**config.mk**
```make
export PLATFORM = ihp-sg13g2
export DESIGN_NAME = param_loader
export DESIGN_NICKNAME = d
export VERILOG_FILES = /design/src/rtl/param_loader.sv
export SDC_FILE = /design/constraint.sdc
export NUM_CORES = 1
export LEC_CHECK = 0
export BUFFER_PORTS_ARGS = -buffer_cell sg13g2_buf_2
export CORE_MARGIN = 22
export CORE_UTILIZATION = 40
export CTS_BUF_LIST = sg13g2_buf_2 sg13g2_buf_4 sg13g2_buf_8
export CTS_CLUSTER_SIZE = 7
export DETAILED_ROUTE_END_ITERATION = 8
export PLACE_DENSITY = 0.66
export SLEW_MARGIN = 20
export SYNTH_ARGS = -nofsm -noshare
export SYNTH_HDL_FRONTEND = slang
export SYNTH_SLANG_ARGS = --single-unit
```
**constraint.sdc**
```tcl
create_clock -name clk -period 1.1 [get_ports clk]
set_input_delay 0.165 -clock clk [delete_from_list [all_inputs] [get_ports clk]]
set_output_delay 0.165 -clock clk [all_outputs]
set_load 0.1 [all_outputs]
```
**src/rtl/param_loader.sv**
```systemverilog
// Streams host words into weight/bias write strobes; optional trailing checksum under PARAM_LOADER_CHECKSUM_EN.
// Write latency 1 cycle; in_ready is registered from state only, stalls on in_valid=0 hold all counters.
module param_loader #(
  parameter int N_NEURONS = 8,
  parameter int N_INPUTS  = 4,
  parameter int K_WORDS   = 4
) (
  input  logic        clk,
  input  logic        rst_n,
  input  logic        start,
  input  logic        abort,
  input  logic        in_valid,
  input  logic [15:0] in_data,
  output logic        in_ready,
  output logic        w_we,
  output logic [6:0]  w_addr,
  output logic        b_we,
  output logic [4:0]  b_addr,
  output logic [15:0] wr_data,
  output logic        busy,
  output logic        done,
  output logic        err
);

  typedef enum logic [2:0] {
    S_IDLE   = 3'd0,
    S_LOAD_W = 3'd1,
    S_LOAD_B = 3'd2,
`ifdef PARAM_LOADER_CHECKSUM_EN
    S_CHK    = 3'd3,
`endif
    S_DONE   = 3'd4
  } state_t;

  localparam logic [2:0] N_LAST = 3'(N_NEURONS - 1);
  localparam logic [1:0] I_LAST = 2'(N_INPUTS - 1);
  localparam logic [1:0] K_LAST = 2'(K_WORDS - 1);

  state_t      state_q, state_d;
  logic [2:0]  n_q, n_d;
  logic [1:0]  i_q, i_d;
  logic [1:0]  k_q, k_d;
  logic        in_ready_q, in_ready_d;
  logic        w_we_q, w_we_d;
  logic        b_we_q, b_we_d;
  logic [6:0]  w_addr_q, w_addr_d;
  logic [4:0]  b_addr_q, b_addr_d;
  logic [15:0] wr_data_q, wr_data_d;
  logic        busy_q, busy_d;
  logic        done_q, done_d;
`ifdef PARAM_LOADER_CHECKSUM_EN
  logic [15:0] sum_q, sum_d;
  logic        err_q, err_d;
`endif

  logic beat;
  logic last_n, last_i, last_k;

  always_comb begin
    beat   = in_valid & in_ready_q;
    last_n = (n_q == N_LAST);
    last_i = (i_q == I_LAST);
    last_k = (k_q == K_LAST);

    state_d   = state_q;
    n_d       = n_q;
    i_d       = i_q;
    k_d       = k_q;
    w_we_d    = 1'b0;
    b_we_d    = 1'b0;
    w_addr_d  = w_addr_q;
    b_addr_d  = b_addr_q;
    wr_data_d = wr_data_q;
`ifdef PARAM_LOADER_CHECKSUM_EN
    sum_d     = sum_q;
    err_d     = err_q;
`endif

    // abort wins over start and over a beat accepted in the same cycle
    if (abort) begin
      state_d = S_IDLE;
    end else begin
      case (state_q)
        S_IDLE: begin
          if (start) begin
            state_d = S_LOAD_W;
            n_d     = 3'd0;
            i_d     = 2'd0;
            k_d     = 2'd0;
`ifdef PARAM_LOADER_CHECKSUM_EN
            sum_d   = 16'd0;
            err_d   = 1'b0;
`endif
          end
        end
        S_LOAD_W: begin
          if (beat) begin
            w_we_d    = 1'b1;
            w_addr_d  = {n_q, i_q, k_q};
            wr_data_d = in_data;
`ifdef PARAM_LOADER_CHECKSUM_EN
            sum_d     = sum_q + in_data;
`endif
            if (!last_k) begin
              k_d = k_q + 2'd1;
            end else begin
              k_d = 2'd0;
              if (!last_i) begin
                i_d = i_q + 2'd1;
              end else begin
                i_d = 2'd0;
                if (!last_n) begin
                  n_d = n_q + 3'd1;
                end else begin
                  n_d     = 3'd0;
                  state_d = S_LOAD_B;
                end
              end
            end
          end
        end
        S_LOAD_B: begin
          if (beat) begin
            b_we_d    = 1'b1;
            b_addr_d  = {n_q, k_q};
            wr_data_d = in_data;
`ifdef PARAM_LOADER_CHECKSUM_EN
            sum_d     = sum_q + in_data;
`endif
            if (!last_k) begin
              k_d = k_q + 2'd1;
            end else begin
              k_d = 2'd0;
              if (!last_n) begin
                n_d = n_q + 3'd1;
              end else begin
                n_d = 3'd0;
`ifdef PARAM_LOADER_CHECKSUM_EN
                state_d = S_CHK;
`else
                state_d = S_DONE;
`endif
              end
            end
          end
        end
`ifdef PARAM_LOADER_CHECKSUM_EN
        S_CHK: begin
          if (beat) begin
            err_d   = (in_data != sum_q);
            state_d = S_DONE;
          end
        end
`endif
        S_DONE: begin
          state_d = S_IDLE;
        end
        default: begin
          state_d = S_IDLE;
        end
      endcase
    end

    in_ready_d = (state_d == S_LOAD_W) || (state_d == S_LOAD_B);
`ifdef PARAM_LOADER_CHECKSUM_EN
    if (state_d == S_CHK) begin
      in_ready_d = 1'b1;
    end
`endif
    busy_d = (state_d != S_IDLE);
    done_d = (state_d == S_DONE);
  end

  always_ff @(posedge clk or negedge rst_n) begin
    if (!rst_n) begin
      state_q    <= S_IDLE;
      n_q        <= 3'd0;
      i_q        <= 2'd0;
      k_q        <= 2'd0;
      in_ready_q <= 1'b0;
      w_we_q     <= 1'b0;
      b_we_q     <= 1'b0;
      w_addr_q   <= 7'd0;
      b_addr_q   <= 5'd0;
      wr_data_q  <= 16'd0;
      busy_q     <= 1'b0;
      done_q     <= 1'b0;
`ifdef PARAM_LOADER_CHECKSUM_EN
      sum_q      <= 16'd0;
      err_q      <= 1'b0;
`endif
    end else begin
      state_q    <= state_d;
      n_q        <= n_d;
      i_q        <= i_d;
      k_q        <= k_d;
      in_ready_q <= in_ready_d;
      w_we_q     <= w_we_d;
      b_we_q     <= b_we_d;
      w_addr_q   <= w_addr_d;
      b_addr_q   <= b_addr_d;
      wr_data_q  <= wr_data_d;
      busy_q     <= busy_d;
      done_q     <= done_d;
`ifdef PARAM_LOADER_CHECKSUM_EN
      sum_q      <= sum_d;
      err_q      <= err_d;
`endif
    end
  end

  assign in_ready = in_ready_q;
  assign w_we     = w_we_q;
  assign w_addr   = w_addr_q;
  assign b_we     = b_we_q;
  assign b_addr   = b_addr_q;
  assign wr_data  = wr_data_q;
  assign busy     = busy_q;
  assign done     = done_q;
`ifdef PARAM_LOADER_CHECKSUM_EN
  assign err      = err_q;
`else
  assign err      = 1'b0;
`endif

endmodule

```
== Yosys cells after proc, flatten, opt, wreduce, memory -nomap -nowiden ==
Index checks and enable logic that the tools add are counted.

* Add/sub/neg operators: 3
* Equality and inequality tests: 15
* Muxes and demuxes: 31
* Bitwise operators: 2
* Reductions and logical operators: 13

{| class="wikitable"
|+ Operators by type and width
! kind !! number
|-
| 3-bit 2-to-1 mux || 16
|-
| 3-bit one-hot mux with 3 select lines || 2
|-
| 2-bit 2-to-1 mux || 6
|-
| 2-bit != test (second input constant) || 6
|-
| 3-bit AND reduction || 3
|-
| 2-bit one-hot mux with 2 select lines || 2
|-
| 8-bit AND reduction || 1
|-
| 3-bit by 1-bit == test with 1-bit output (second input constant) || 2
|-
| 3-bit by 2-bit == test with 1-bit output (second input constant) || 2
|-
| 3-bit == test (second input constant) || 2
|-
| 3-bit nonzero test || 2
|-
| 1-bit 2-to-1 mux || 5
|-
| 5-bit AND reduction || 1
|-
| 2-bit by 1-bit adder with 2-bit output (second input constant) || 2
|-
| 2-bit == test (second input constant) || 2
|-
| 4-bit AND reduction || 1
|-
| 2-bit nonzero test || 2
|-
| 3-bit by 1-bit adder with 3-bit output (second input constant) || 1
|-
| 3-bit logical NOT || 1
|-
| 2-bit by 1-bit != test with 1-bit output (second input constant) || 1
|-
| 2-bit OR reduction || 1
|-
| 1-bit bitwise AND || 1
|-
| 1-bit logical OR || 1
|-
| 1-bit NOT || 1
|}

* Bits in registers: 43
* Bits of input ports: 21
* Output and inout bits: 34
* Logic and storage cells: 76

== Longest topological paths before layout ==
Gate-level depths: netlist (run 1).

* Word-level depth: 9
* Depth in mapped cells: 7
* Depth with buffers taken out: 5

== Least setup slack after synthesis (run 1) ==
No wires, ideal clock.

* Path kind: register to register
* Start point: reg in_ready_q, in the netlist in_ready
* End point: reg wr_data_q[10], in the netlist wr_data[10]
* Library setup time: 124 ps
* Arrival: 1193 ps
* Data required time: 976 ps
* Path slack: -216 ps
* Cell stages (with the launch flop): 7
* Path buffers: 2
* Clock period less this slack: 1316 ps
* Cell sequence: dfrbpq_1 a21oi_1 nor2b_2 or3_1 buf_8 buf_16 mux2_1

* Word-level cells in the longest chain between the ends: 2

{| class="wikitable"
|+ RTL lines
! element !! RTL line !! RTL
|-
| start: declaration || 43 || <nowiki>logic in_ready_q, in_ready_d;</nowiki>
|-
| start signal: assignment || 197 || <nowiki>in_ready_q <= in_ready_d;</nowiki>
|-
| 1-bit bitwise AND || 60 || <nowiki>beat = in_valid & in_ready_q;</nowiki>
|-
| 3-bit AND reduction (no line) || - ||
|-
| end signal: assignment || 202 || <nowiki>wr_data_q <= wr_data_d;</nowiki>
|-
| end: declaration || 48 || <nowiki>logic [15:0] wr_data_q, wr_data_d;</nowiki>
|}

No other way between the ends.
A chain may end at the register's enable or synchronous reset.

== Worst setup path after layout (run 1) ==
* Start point: reg state_q[1]
* End point: reg wr_data_q[7], in the netlist wr_data[7]

* Word-level cells in the longest chain between the ends: 3
* Elaborated cells between the ends (all ways): 4
* Classes of those cells: 2 x eq/ne; 2 x reduce/logical

{| class="wikitable"
|+ RTL lines
! element !! RTL line !! RTL
|-
| start: declaration || 39 || <nowiki>state_t state_q, state_d;</nowiki>
|-
| start signal: assignment || 193 || <nowiki>state_q <= state_d;</nowiki>
|-
| 3-bit by 1-bit == test with 1-bit output or 3-bit by 2-bit == test with 1-bit output (tied branches) || 83 || <nowiki>case (state_q)</nowiki>
|-
| 2-bit OR reduction (no line) (*) || - ||
|-
| 3-bit AND reduction (no line) (*) || - ||
|}

Mark *: on every way between the ends. The rest lies on a longest branch, timed or not.

==> impl_metrics.tcl, run 1 <==
set metrics [dict create \
    totalWireLength_um 6090 \
    hold_viol 0 \
    drt_iter0_drc 91 \
    clk_path_buf_depth 2 \
    n_tap_cell 0 \
    outcome "finished clean" \
    die_h_um 136 \
    antenna_found_initial 0 \
    netlist_instances 154 \
    synth_nets 175 \
    grt_max_degree 9 \
    rsz0062_at_grt "no" \
    h-tree-depth 3 \
    synth_top_area_share_pct 61.1 \
    port_buffers 53 \
    peakVddDrop_mv 9.33 \
    power.density_mw_per_mm2 1140 \
    pre_cts_ws_ns 0.0363 \
    finalMaxSlewViolations 0 \
    overflow 0 \
    drt-pass1-iter-count 4 \
    ctsHoldBuffers 0 \
    yosysSeqAreaShare_pct 61.1 \
    tritoncts "built" \
    fin_ws_ns 0.0755 \
    leakage_nw 282 \
    num_vias 1351 \
    synth_area_leader_cell "dfrbpq_1" \
    synth_ff_type "dfrbpq_1" \
    grt_pass1_vias 1401 \
    dpl.hpwl_um 4880 \
    cts_root_buffer "buf_4" \
    synthesis.area_mm2 0.00337 \
    skew_ns 0.00413 \
    synth_most_common_cell "dfrbpq_1" \
    cp-end-kind "flop" \
    fin_cells 243 \
    max_cap_viol_count 0 \
    finalSetupViolations 0 \
    clkTransAtPathRegs_ns 0.04 \
    slew_headroom_pct 88.8 \
    finalCritPeriodShare_pct 93.1 \
    ant_nets 0 \
    tightest_slew_ns 0.281 \
    fmaxAchievable_mhz 976 \
    numCtsBuffers 9 \
    post_drt_wl_per_cell_um 25.1 \
    hold_class "input port to flop" \
    ys_types 30 \
    fillerInstances 482 \
    grt_pass1_wl_um 9060 \
    place.gp.congestion 0.560 \
    grt_use_total_pct 4.71 \
    worst_ep_arrival_time_ns 1.13 \
    rows 24 \
    finalCriticalPeriod_ns 1.02 \
    diodes 0 \
    finish.instance_area_mm2 0.00411 \
    drv_fanout 0 \
    synthTopCellsByArea "dfrbpq_1, mux2_1, mux2_2, o21ai_1, nand2_1" \
    clock_sinks 42 \
    die_area_mm2 0.0184 \
    critPathRequiredTime_ns 1.20 \
    area_growth_syn_to_layout_pct 22.1 \
    critPathMaxFanout 7 \
    ys_ff_latch 42 \
    synth_area_per_cell_um2 21.9 \
    clk_latency_ns 0.22 \
    yosys_warnings 1 \
    place_area_mm2 0.00391 \
    critical_path_class "flop to flop" \
    dp_cells 224 \
    drive_gt1_share_pct 34.2 \
    crit_path_start_kind "flop" \
    fp.coreArea_mm2 0.00827 \
    top_level_ports 55 \
    fin_nets 259 \
    avgViaCountPerCell 5.56 \
    synthTopCellsByCount "dfrbpq_1, mux2_1, o21ai_1, nand2_1, inv_1" \
    dieWidth_um 136 \
    drc 0 \
    start_util_pct 40.7 \
]
-- cell usage in the layout (no fill, tap or decap) --
cell      instances
or2_1             2
tielo             1
nand2_1          12
buf_2            59
nand3_1           6
nor2_2            1
mux2_2            7
nor4_1            3
dfrbpq_2          3
or3_1             3
nor2b_2           1
nor3_2            1
nand2b_1          1
and4_1            1
xnor2_1           1
a22oi_1           1
o21ai_1          13
nor3_1            3
dfrbpq_1         39
or3_2             1
buf_4            10
mux2_1           16
buf_1            21
nor2_1            7
and2_1            1
a21o_1            2
a221oi_1          3
a21oi_1           2
nand4_1           6
inv_1            16
-- per-layer routing --
metal	GRT usage (%)	vias to the layer above	routed length (um)
Metal1	-	748	-
Metal2	10.8	588	2890
Metal3	8.28	15	3090
Metal4	0	0	116
Metal5	0	-	0
-- through the flow --
stage	TNS [ns]	hold slack (ns)	power, mW	util [%]
after floorplan	-0.316	0.262	3.73	-
after global placement	0	0.274	4.03	47.3
after detailed placement	0	0.278	4.04	47.3
after CTS	0	0.113	4.72	49.4
after global routing	0	0.109	4.84	49.7
final	0	0.129	4.68	49.7
-- final cells by class --
type,count,area (um^2),share of cell area [%]
clock inverters,6,32.7,0.794
flip-flops and latches,42,2060,50.2
repair buffers,80,693,16.9
clock buffers,10,140,3.40
multi-input cells,94,1120,27.3
tie cells,1,7.26,0.177
inverters,10,54.4,1.32
-- worst max-delay path, cell delays in order (launching register included) --
cell and delay, ns:
dfrbpq_2 0.23, or3_1 0.11, nand3_1 0.10, or3_1 0.19, buf_2 0.13, mux2_1 0.15
-- flip-flops by register name, indices dropped and copies added, names as in the netlist --
name / cells
b_addr: 5
b_we: 1
busy: 1
done: 1
i_q: 2
in_ready: 1
k_q: 2
n_q: 3
state_q: 2
w_addr: 7
w_we: 1
wr_data: 16
-- kinds of logic after synthesis --
group                  share of synthesized area (%)
buffers and inverters                           5.50
multiplexers                                    12.8
AO/OA/AOI/OAI                                   6.41
AND/OR/NAND/NOR                                 13.6
other                                          0.216
flip-flops                                      61.1
XOR/XNOR                                       0.431
-- report_power, final --
part | internal [mW] | total [mW] | switching, mW
clock network | 0.334 | 0.672 | 0.338
registers | 2.45 | 2.54 | 0.0938
logic | 0.346 | 1.47 | 1.13
-- timing repair --
item,4_1_cts,5_1_grt
setup buffers,0,3
endpoints found under the hold margin,0,0
gates resized for setup,0,3
endpoints found under the setup margin,0,25
-- worst paths after layout --
path	startpoint	endpoint	slack (ns)	depth (start not counted)
max	state_q[1]$_DFF_PN0_	wr_data[7]$_DFFE_PN0P_	0.08	5
min	start	state_q[0]$_DFF_PN0_	0.13	3
max reg2reg	state_q[1]$_DFF_PN0_	wr_data[7]$_DFFE_PN0P_	0.08	5
min reg2reg	w_addr[4]$_DFFE_PN0P_	w_addr[4]$_DFFE_PN0P_	0.29	2
max in group asynchronous	rst_n	state_q[1]$_DFF_PN0_	0.64	2
min in group asynchronous	rst_n	i_q[1]$_DFFE_PN0P_	0.16	1
Power figures use the tool's default switching activity.
==> run 2: changes to the inputs <==
--- a/config.mk
+++ b/config.mk
@@ -9,9 +9,9 @@
 export CORE_MARGIN = 22
 export CORE_UTILIZATION = 40
 export CTS_BUF_LIST = sg13g2_buf_2 sg13g2_buf_4 sg13g2_buf_8
-export CTS_CLUSTER_SIZE = 7
+export CTS_CLUSTER_SIZE = 6
 export DETAILED_ROUTE_END_ITERATION = 8
-export PLACE_DENSITY = 0.66
+export PLACE_DENSITY = 0.67
 export SLEW_MARGIN = 20
 export SYNTH_ARGS = -nofsm -noshare
 export SYNTH_HDL_FRONTEND = slang
==> impl_metrics.tcl, run 2 (synthesis gave the netlist of run 1 again) <==
set metrics [dict create \
    dpl.hpwl_um 5150 \
    top_level_ports 55 \
    clock_sinks 42 \
    wl_metal3_um 3330 \
    max_cap_viol_count 0 \
    ant_nets 0 \
    h-tree-depth 3 \
    numCtsBuffers 9 \
    dieWidth_um 136 \
    power.density_mw_per_mm2 1130 \
    overflow 0 \
    drt-pass1-iter-count 4 \
    outcome "finished clean" \
    area_growth_syn_to_layout_pct 23.2 \
    switching_power_mw 1.58 \
    critPathCapture "i_q[1]$_DFFE_PN0P_" \
    combPwrFrac_pct 31.4 \
    path_cells "buf_1 > nor3_2 > buf_2 > o21ai_1 > or3_1 > a22oi_1" \
    metal4_length_um 104 \
    place.gp.congestion 0.534 \
    n_tap_cell 0 \
    finish.instance_area_mm2 0.00415 \
    r2r_cells 6 \
    slew_headroom_pct 90.8 \
    leakage_nw 277 \
    finalCriticalPeriod_ns 1.03 \
    p_int_mw 3.13 \
    avgViaCountPerCell 5.65 \
    clkTransAtPathRegs_ns 0.05 \
    clk_latency_ns 0.23 \
    post_drt_wl_per_cell_um 26.7 \
    hold_class "input port to flop" \
    finalSetupTns_ns 0 \
    critical_path_class "flop to flop" \
    tritoncts "built" \
    fillerInstances 499 \
    hold_viol 0 \
    cp-end-kind "flop" \
    die_area_mm2 0.0184 \
    crit_start "state_q[1]$_DFF_PN0_" \
    ctsHoldBuffers 0 \
    port_buffers 53 \
    finalCritPeriodShare_pct 93.6 \
    place_area_mm2 0.00394 \
    totalWireLength_um 6480 \
    regToRegEndpoint "i_q[1]$_DFFE_PN0P_" \
    finalSetupViolations 0 \
    path_buf_inv 2 \
    p_seq_share_pct 53.9 \
    rsz0062_at_grt "no" \
    drc 0 \
    multi_input_area_mm2 0.00113 \
    cpLargestDelayFamily "simple AND/OR/NAND/NOR gates" \
    drt_iter0_drc 71 \
    cts_root_buffer "buf_4" \
    num_vias 1374 \
    finalMaxSlewViolations 0 \
    seq_area_mm2 0.00206 \
    antenna_found_initial 0 \
    drv_fanout 0 \
    r2r_slack_ns 0.07 \
    peakVddDrop_mv 6.58 \
    grt_max_degree 9 \
    cp.depth 6 \
    grt_use_total_pct 4.96 \
    fp.coreArea_mm2 0.00827 \
    crit_path_start_kind "flop" \
    tightest_slew_ns 0.232 \
    clkPwrFrac_pct 14.6 \
    grt_pass1_wl_um 9590 \
    reg2reg_from "state_q[1]$_DFF_PN0_" \
    worst_ep_arrival_time_ns 1.13 \
    fin_nets 259 \
    critPathMaxFanout 5 \
    skew_ns 0.00534 \
    critPathRequiredTime_ns 1.20 \
    crit_path_max_incr_delay_ns 0.21 \
    fmaxAchievable_mhz 971 \
    routedLengthmetal2_um 3050 \
    swShare_pct 33.6 \
    grt_pass1_vias 1470 \
    rows 24 \
    drive_gt1_share_pct 36.6 \
    mostFrequentLayoutCells "buf_2, dfrbpq_1, inv_1, mux2_1, buf_1" \
    die_h_um 136 \
    mostFrequentLayoutCell "buf_2" \
    critPathSlowestCell "dfrbpq_2" \
    holdPathStages 2 \
    hp-start "in_data[9]" \
    design_power_total_mw 4.71 \
    start_util_pct 40.7 \
    clk_path_buf_depth 2 \
    largest_reg_flops 16 \
    diodes 0 \
]
[run 2: cell types whose count changed in the layout (fill, tap and decap cells not counted)]
| cell | delta |
|---|---|
| buf_1 | -5 |
| buf_2 | +3 |
| buf_4 | +1 |
| buf_8 | +1 |
| nor3_1 | -1 |
| nor3_2 | +1 |
[run 2: worst register-to-register path, stage delays in order, from the launching register on]
cell,delay [ns]
dfrbpq_2,0.21
buf_1,0.10
nor3_2,0.11
buf_2,0.12
o21ai_1,0.09
or3_1,0.17
a22oi_1,0.09
[run 2: worst min path at each step]
| stage | end | slack (ns) |
|---|---|---|
| final | wr_data[9]$_DFFE_PN0P_ | 0.12 |
| after global routing | wr_data[9]$_DFFE_PN0P_ | 0.10 |
| after CTS | wr_data[9]$_DFFE_PN0P_ | 0.12 |
| after detailed placement | w_addr[5]$_DFFE_PN0P_ | 0.28 |
| after global placement | w_addr[5]$_DFFE_PN0P_ | 0.27 |
| after floorplan | b_addr[0]$_DFFE_PN0P_ | 0.26 |
[run 2: through the flow]
stage / hold WS (ns) / util (%) / setup WS, ns / cells
after floorplan: 0.262 / - / -0.0351 / 154
after global routing: 0.102 / 50.1 / 0.000103 / 243
after global placement: 0.274 / 47.6 / 0.0155 / 226
after CTS: 0.115 / 49.8 / 0.00115 / 243
after detailed placement: 0.275 / 47.6 / 0.0129 / 226
final: 0.122 / 50.1 / 0.0701 / 243
[run 2: final cells by class]
cell class,instances,area share [%]
repair buffers,80,17.4
clock inverters,6,0.787
flip-flops and latches,42,49.7
multi-input cells,94,27.2
tie cells,1,0.175
clock buffers,10,3.37
inverters,10,1.31
[run 2: layer usage]
layer	part of all wire [%]	global-route usage, %	vias to the layer above
Metal1	-	-	754
Metal2	47	10.7	603
Metal3	51	9.22	17
Metal4	1.6	0	0
Metal5	0	0	-
[run 2: what timing repair did]
action / in CTS / in global routing
gates resized for setup: 0 / 8
setup endpoints to repair: 2 / 28
setup buffers: 1 / 0
pin swaps: 1 / 1
[run 2: power by group through the flow]
stage               clock [mW]  sequential (mW)  combinational [mW]
finish                   0.689             2.54                1.48
global route             0.756             2.56                1.53
detailed placement           0             2.57                1.48
CTS                      0.703             2.55                1.48
floorplan                    0             3.47               0.258
global placement             0             2.57                1.46
==> run 3: changes to the inputs <==
--- a/config.mk
+++ b/config.mk
@@ -12,6 +12,7 @@
 export CTS_CLUSTER_SIZE = 6
 export DETAILED_ROUTE_END_ITERATION = 8
 export PLACE_DENSITY = 0.67
+export SKIP_CTS_REPAIR_TIMING = 1
 export SLEW_MARGIN = 20
 export SYNTH_ARGS = -nofsm -noshare
 export SYNTH_HDL_FRONTEND = slang
==> constraint.sdc (replaced) <==
create_clock -name clk -period 1.1 [get_ports clk]
set_input_delay 0.22 -clock clk [delete_from_list [all_inputs] [get_ports clk]]
set_output_delay 0.22 -clock clk [all_outputs]
set_load 0.1 [all_outputs]
==> impl_metrics.tcl, run 3 (synthesis gave the netlist of run 1 again) <==
set metrics [dict create \
    outcome "finished clean" \
    fillerInstances 465 \
    fmaxAchievable_mhz 986 \
    finalSetupTns_ns 0 \
    finalCritPeriodShare_pct 92.2 \
    grtUsagemetal2_pct 11.0 \
    fp.coreArea_mm2 0.00827 \
    num_vias 1397 \
    cp-end-kind "flop" \
    start_util_pct 40.7 \
    leakage_nw 283 \
    regToRegEndpoint "wr_data[2]$_DFFE_PN0P_" \
    top_level_ports 55 \
    finalMaxSlewViolations 0 \
    finish.instance_area_mm2 0.00416 \
    dpl.hpwl_um 5000 \
    finalSetupViolations 0 \
    h-tree-depth 3 \
    routedLengthmetal2_um 2930 \
    mostFrequentLayoutCells "buf_2, dfrbpq_1, buf_1" \
    place_area_mm2 0.00395 \
    overflow 0 \
    skew_ns 0.00488 \
    drt_iter0_drc 45 \
    tightest_slew_ns 0.225 \
    globalRoute.busiestLayer "Metal2" \
    clock_sinks 42 \
    drive_gt1_share_pct 36.3 \
    grt_pass1_wl_um 9360 \
    rows 24 \
    tritoncts "built" \
    critPathRequiredTime_ns 1.21 \
    fin_util_pct 50.3 \
    wl_metal3_um 3320 \
    rsz0062_at_grt "no" \
    drv_fanout 0 \
    hold_viol 0 \
    r2r_slack_ns 0.09 \
    worst_ep_arrival_time_ns 1.12 \
    totalWireLength_um 6310 \
    hold_class "input port to flop" \
    fin_hold_ws_ns 0.181 \
    avgViaCountPerCell 5.70 \
    holdPathStages 2 \
    antenna_found_initial 0 \
    r2r_cells 5 \
    crit_start "state_q[1]$_DFF_PN0_" \
    area_growth_syn_to_layout_pct 23.5 \
    grt_max_degree 9 \
    drc 0 \
    power.density_mw_per_mm2 1130 \
    finalCriticalPeriod_ns 1.01 \
    mostFrequentLayoutCell "buf_2" \
    peakVddDrop_mv 5.41 \
    hp-start "in_data[10]" \
    holdPathEnd "wr_data[10]$_DFFE_PN0P_" \
    clk_latency_ns 0.23 \
    metal4_length_um 55 \
    ant_nets 0 \
    post_drt_wl_per_cell_um 25.7 \
    die_h_um 136 \
    grt_use_total_pct 4.83 \
    grt_pass1_vias 1449 \
    clkTransAtPathRegs_ns 0.04 \
    reg2reg_from "state_q[1]$_DFF_PN0_" \
    die_area_mm2 0.0184 \
    slew_headroom_pct 91.0 \
    max_cap_viol_count 0 \
    critical_path_class "flop to flop" \
    critPathMaxFanout 7 \
    use_metal3_pct 8.57 \
    diodes 0 \
    drt-pass1-iter-count 3 \
    n_tap_cell 0 \
    dieWidth_um 136 \
    cts_root_buffer "buf_4" \
    crit_path_start_kind "flop" \
    grt_use_metal4_pct 0 \
    port_buffers 53 \
    numCtsBuffers 9 \
    place.gp.congestion 0.534 \
    fin_nets 261 \
    clk_path_buf_depth 2 \
    largest_reg_flops 16 \
]
[run 3: worst max path at each step]
| stage | endpoint |
|---|---|
| final | wr_data[2]$_DFFE_PN0P_ |
| after global routing | wr_data[10]$_DFFE_PN0P_ |
| after CTS | w_addr[5]$_DFFE_PN0P_ |
| after detailed placement | w_addr[5]$_DFFE_PN0P_ |
| after global placement | w_addr[5]$_DFFE_PN0P_ |
| after floorplan | wr_data[10]$_DFFE_PN0P_ |
[run 3: layout make-up]
type / instances / area [um^2] / share of cell area (%)
clock buffer: 10 / 140 / 3.36
clock inverter: 6 / 32.7 / 0.785
inverter: 10 / 54.4 / 1.31
multi-input combinational: 94 / 1130 / 27.1
sequential: 42 / 2060 / 49.6
tie: 1 / 7.26 / 0.175
timing repair buffer: 82 / 733 / 17.6
[run 3: per-stage QoR]
stage               instances  worst slack, ns  power [mW]
floorplan                 154          -0.0351        3.73
global placement          227          -0.0470        4.04
detailed placement        227          -0.0441        4.05
CTS                       243          -0.0151        4.74
global route              245          0.00719        4.86
finish                    245           0.0855        4.70
[run 3: worst max-delay path: stages, from the launching register on]
cell	delay [ns]
dfrbpq_2	0.23
or3_1	0.10
nand3_1	0.09
or3_1	0.20
buf_4	0.12
mux2_2	0.15
[run 3: per-layer routing]
metal / vias to the layer above / part of all wire [%]
Metal5: - / 0
Metal1: 753 / -
Metal2: 629 / 46
Metal3: 15 / 53
Metal4: 0 / 0.87
[run 3: power breakdown]
group          total [mW]  switching (mW)  internal, mW
clock               0.684           0.350         0.334
sequential           2.54          0.0953          2.44
combinational        1.48            1.13         0.348
total                4.70            1.57          3.13
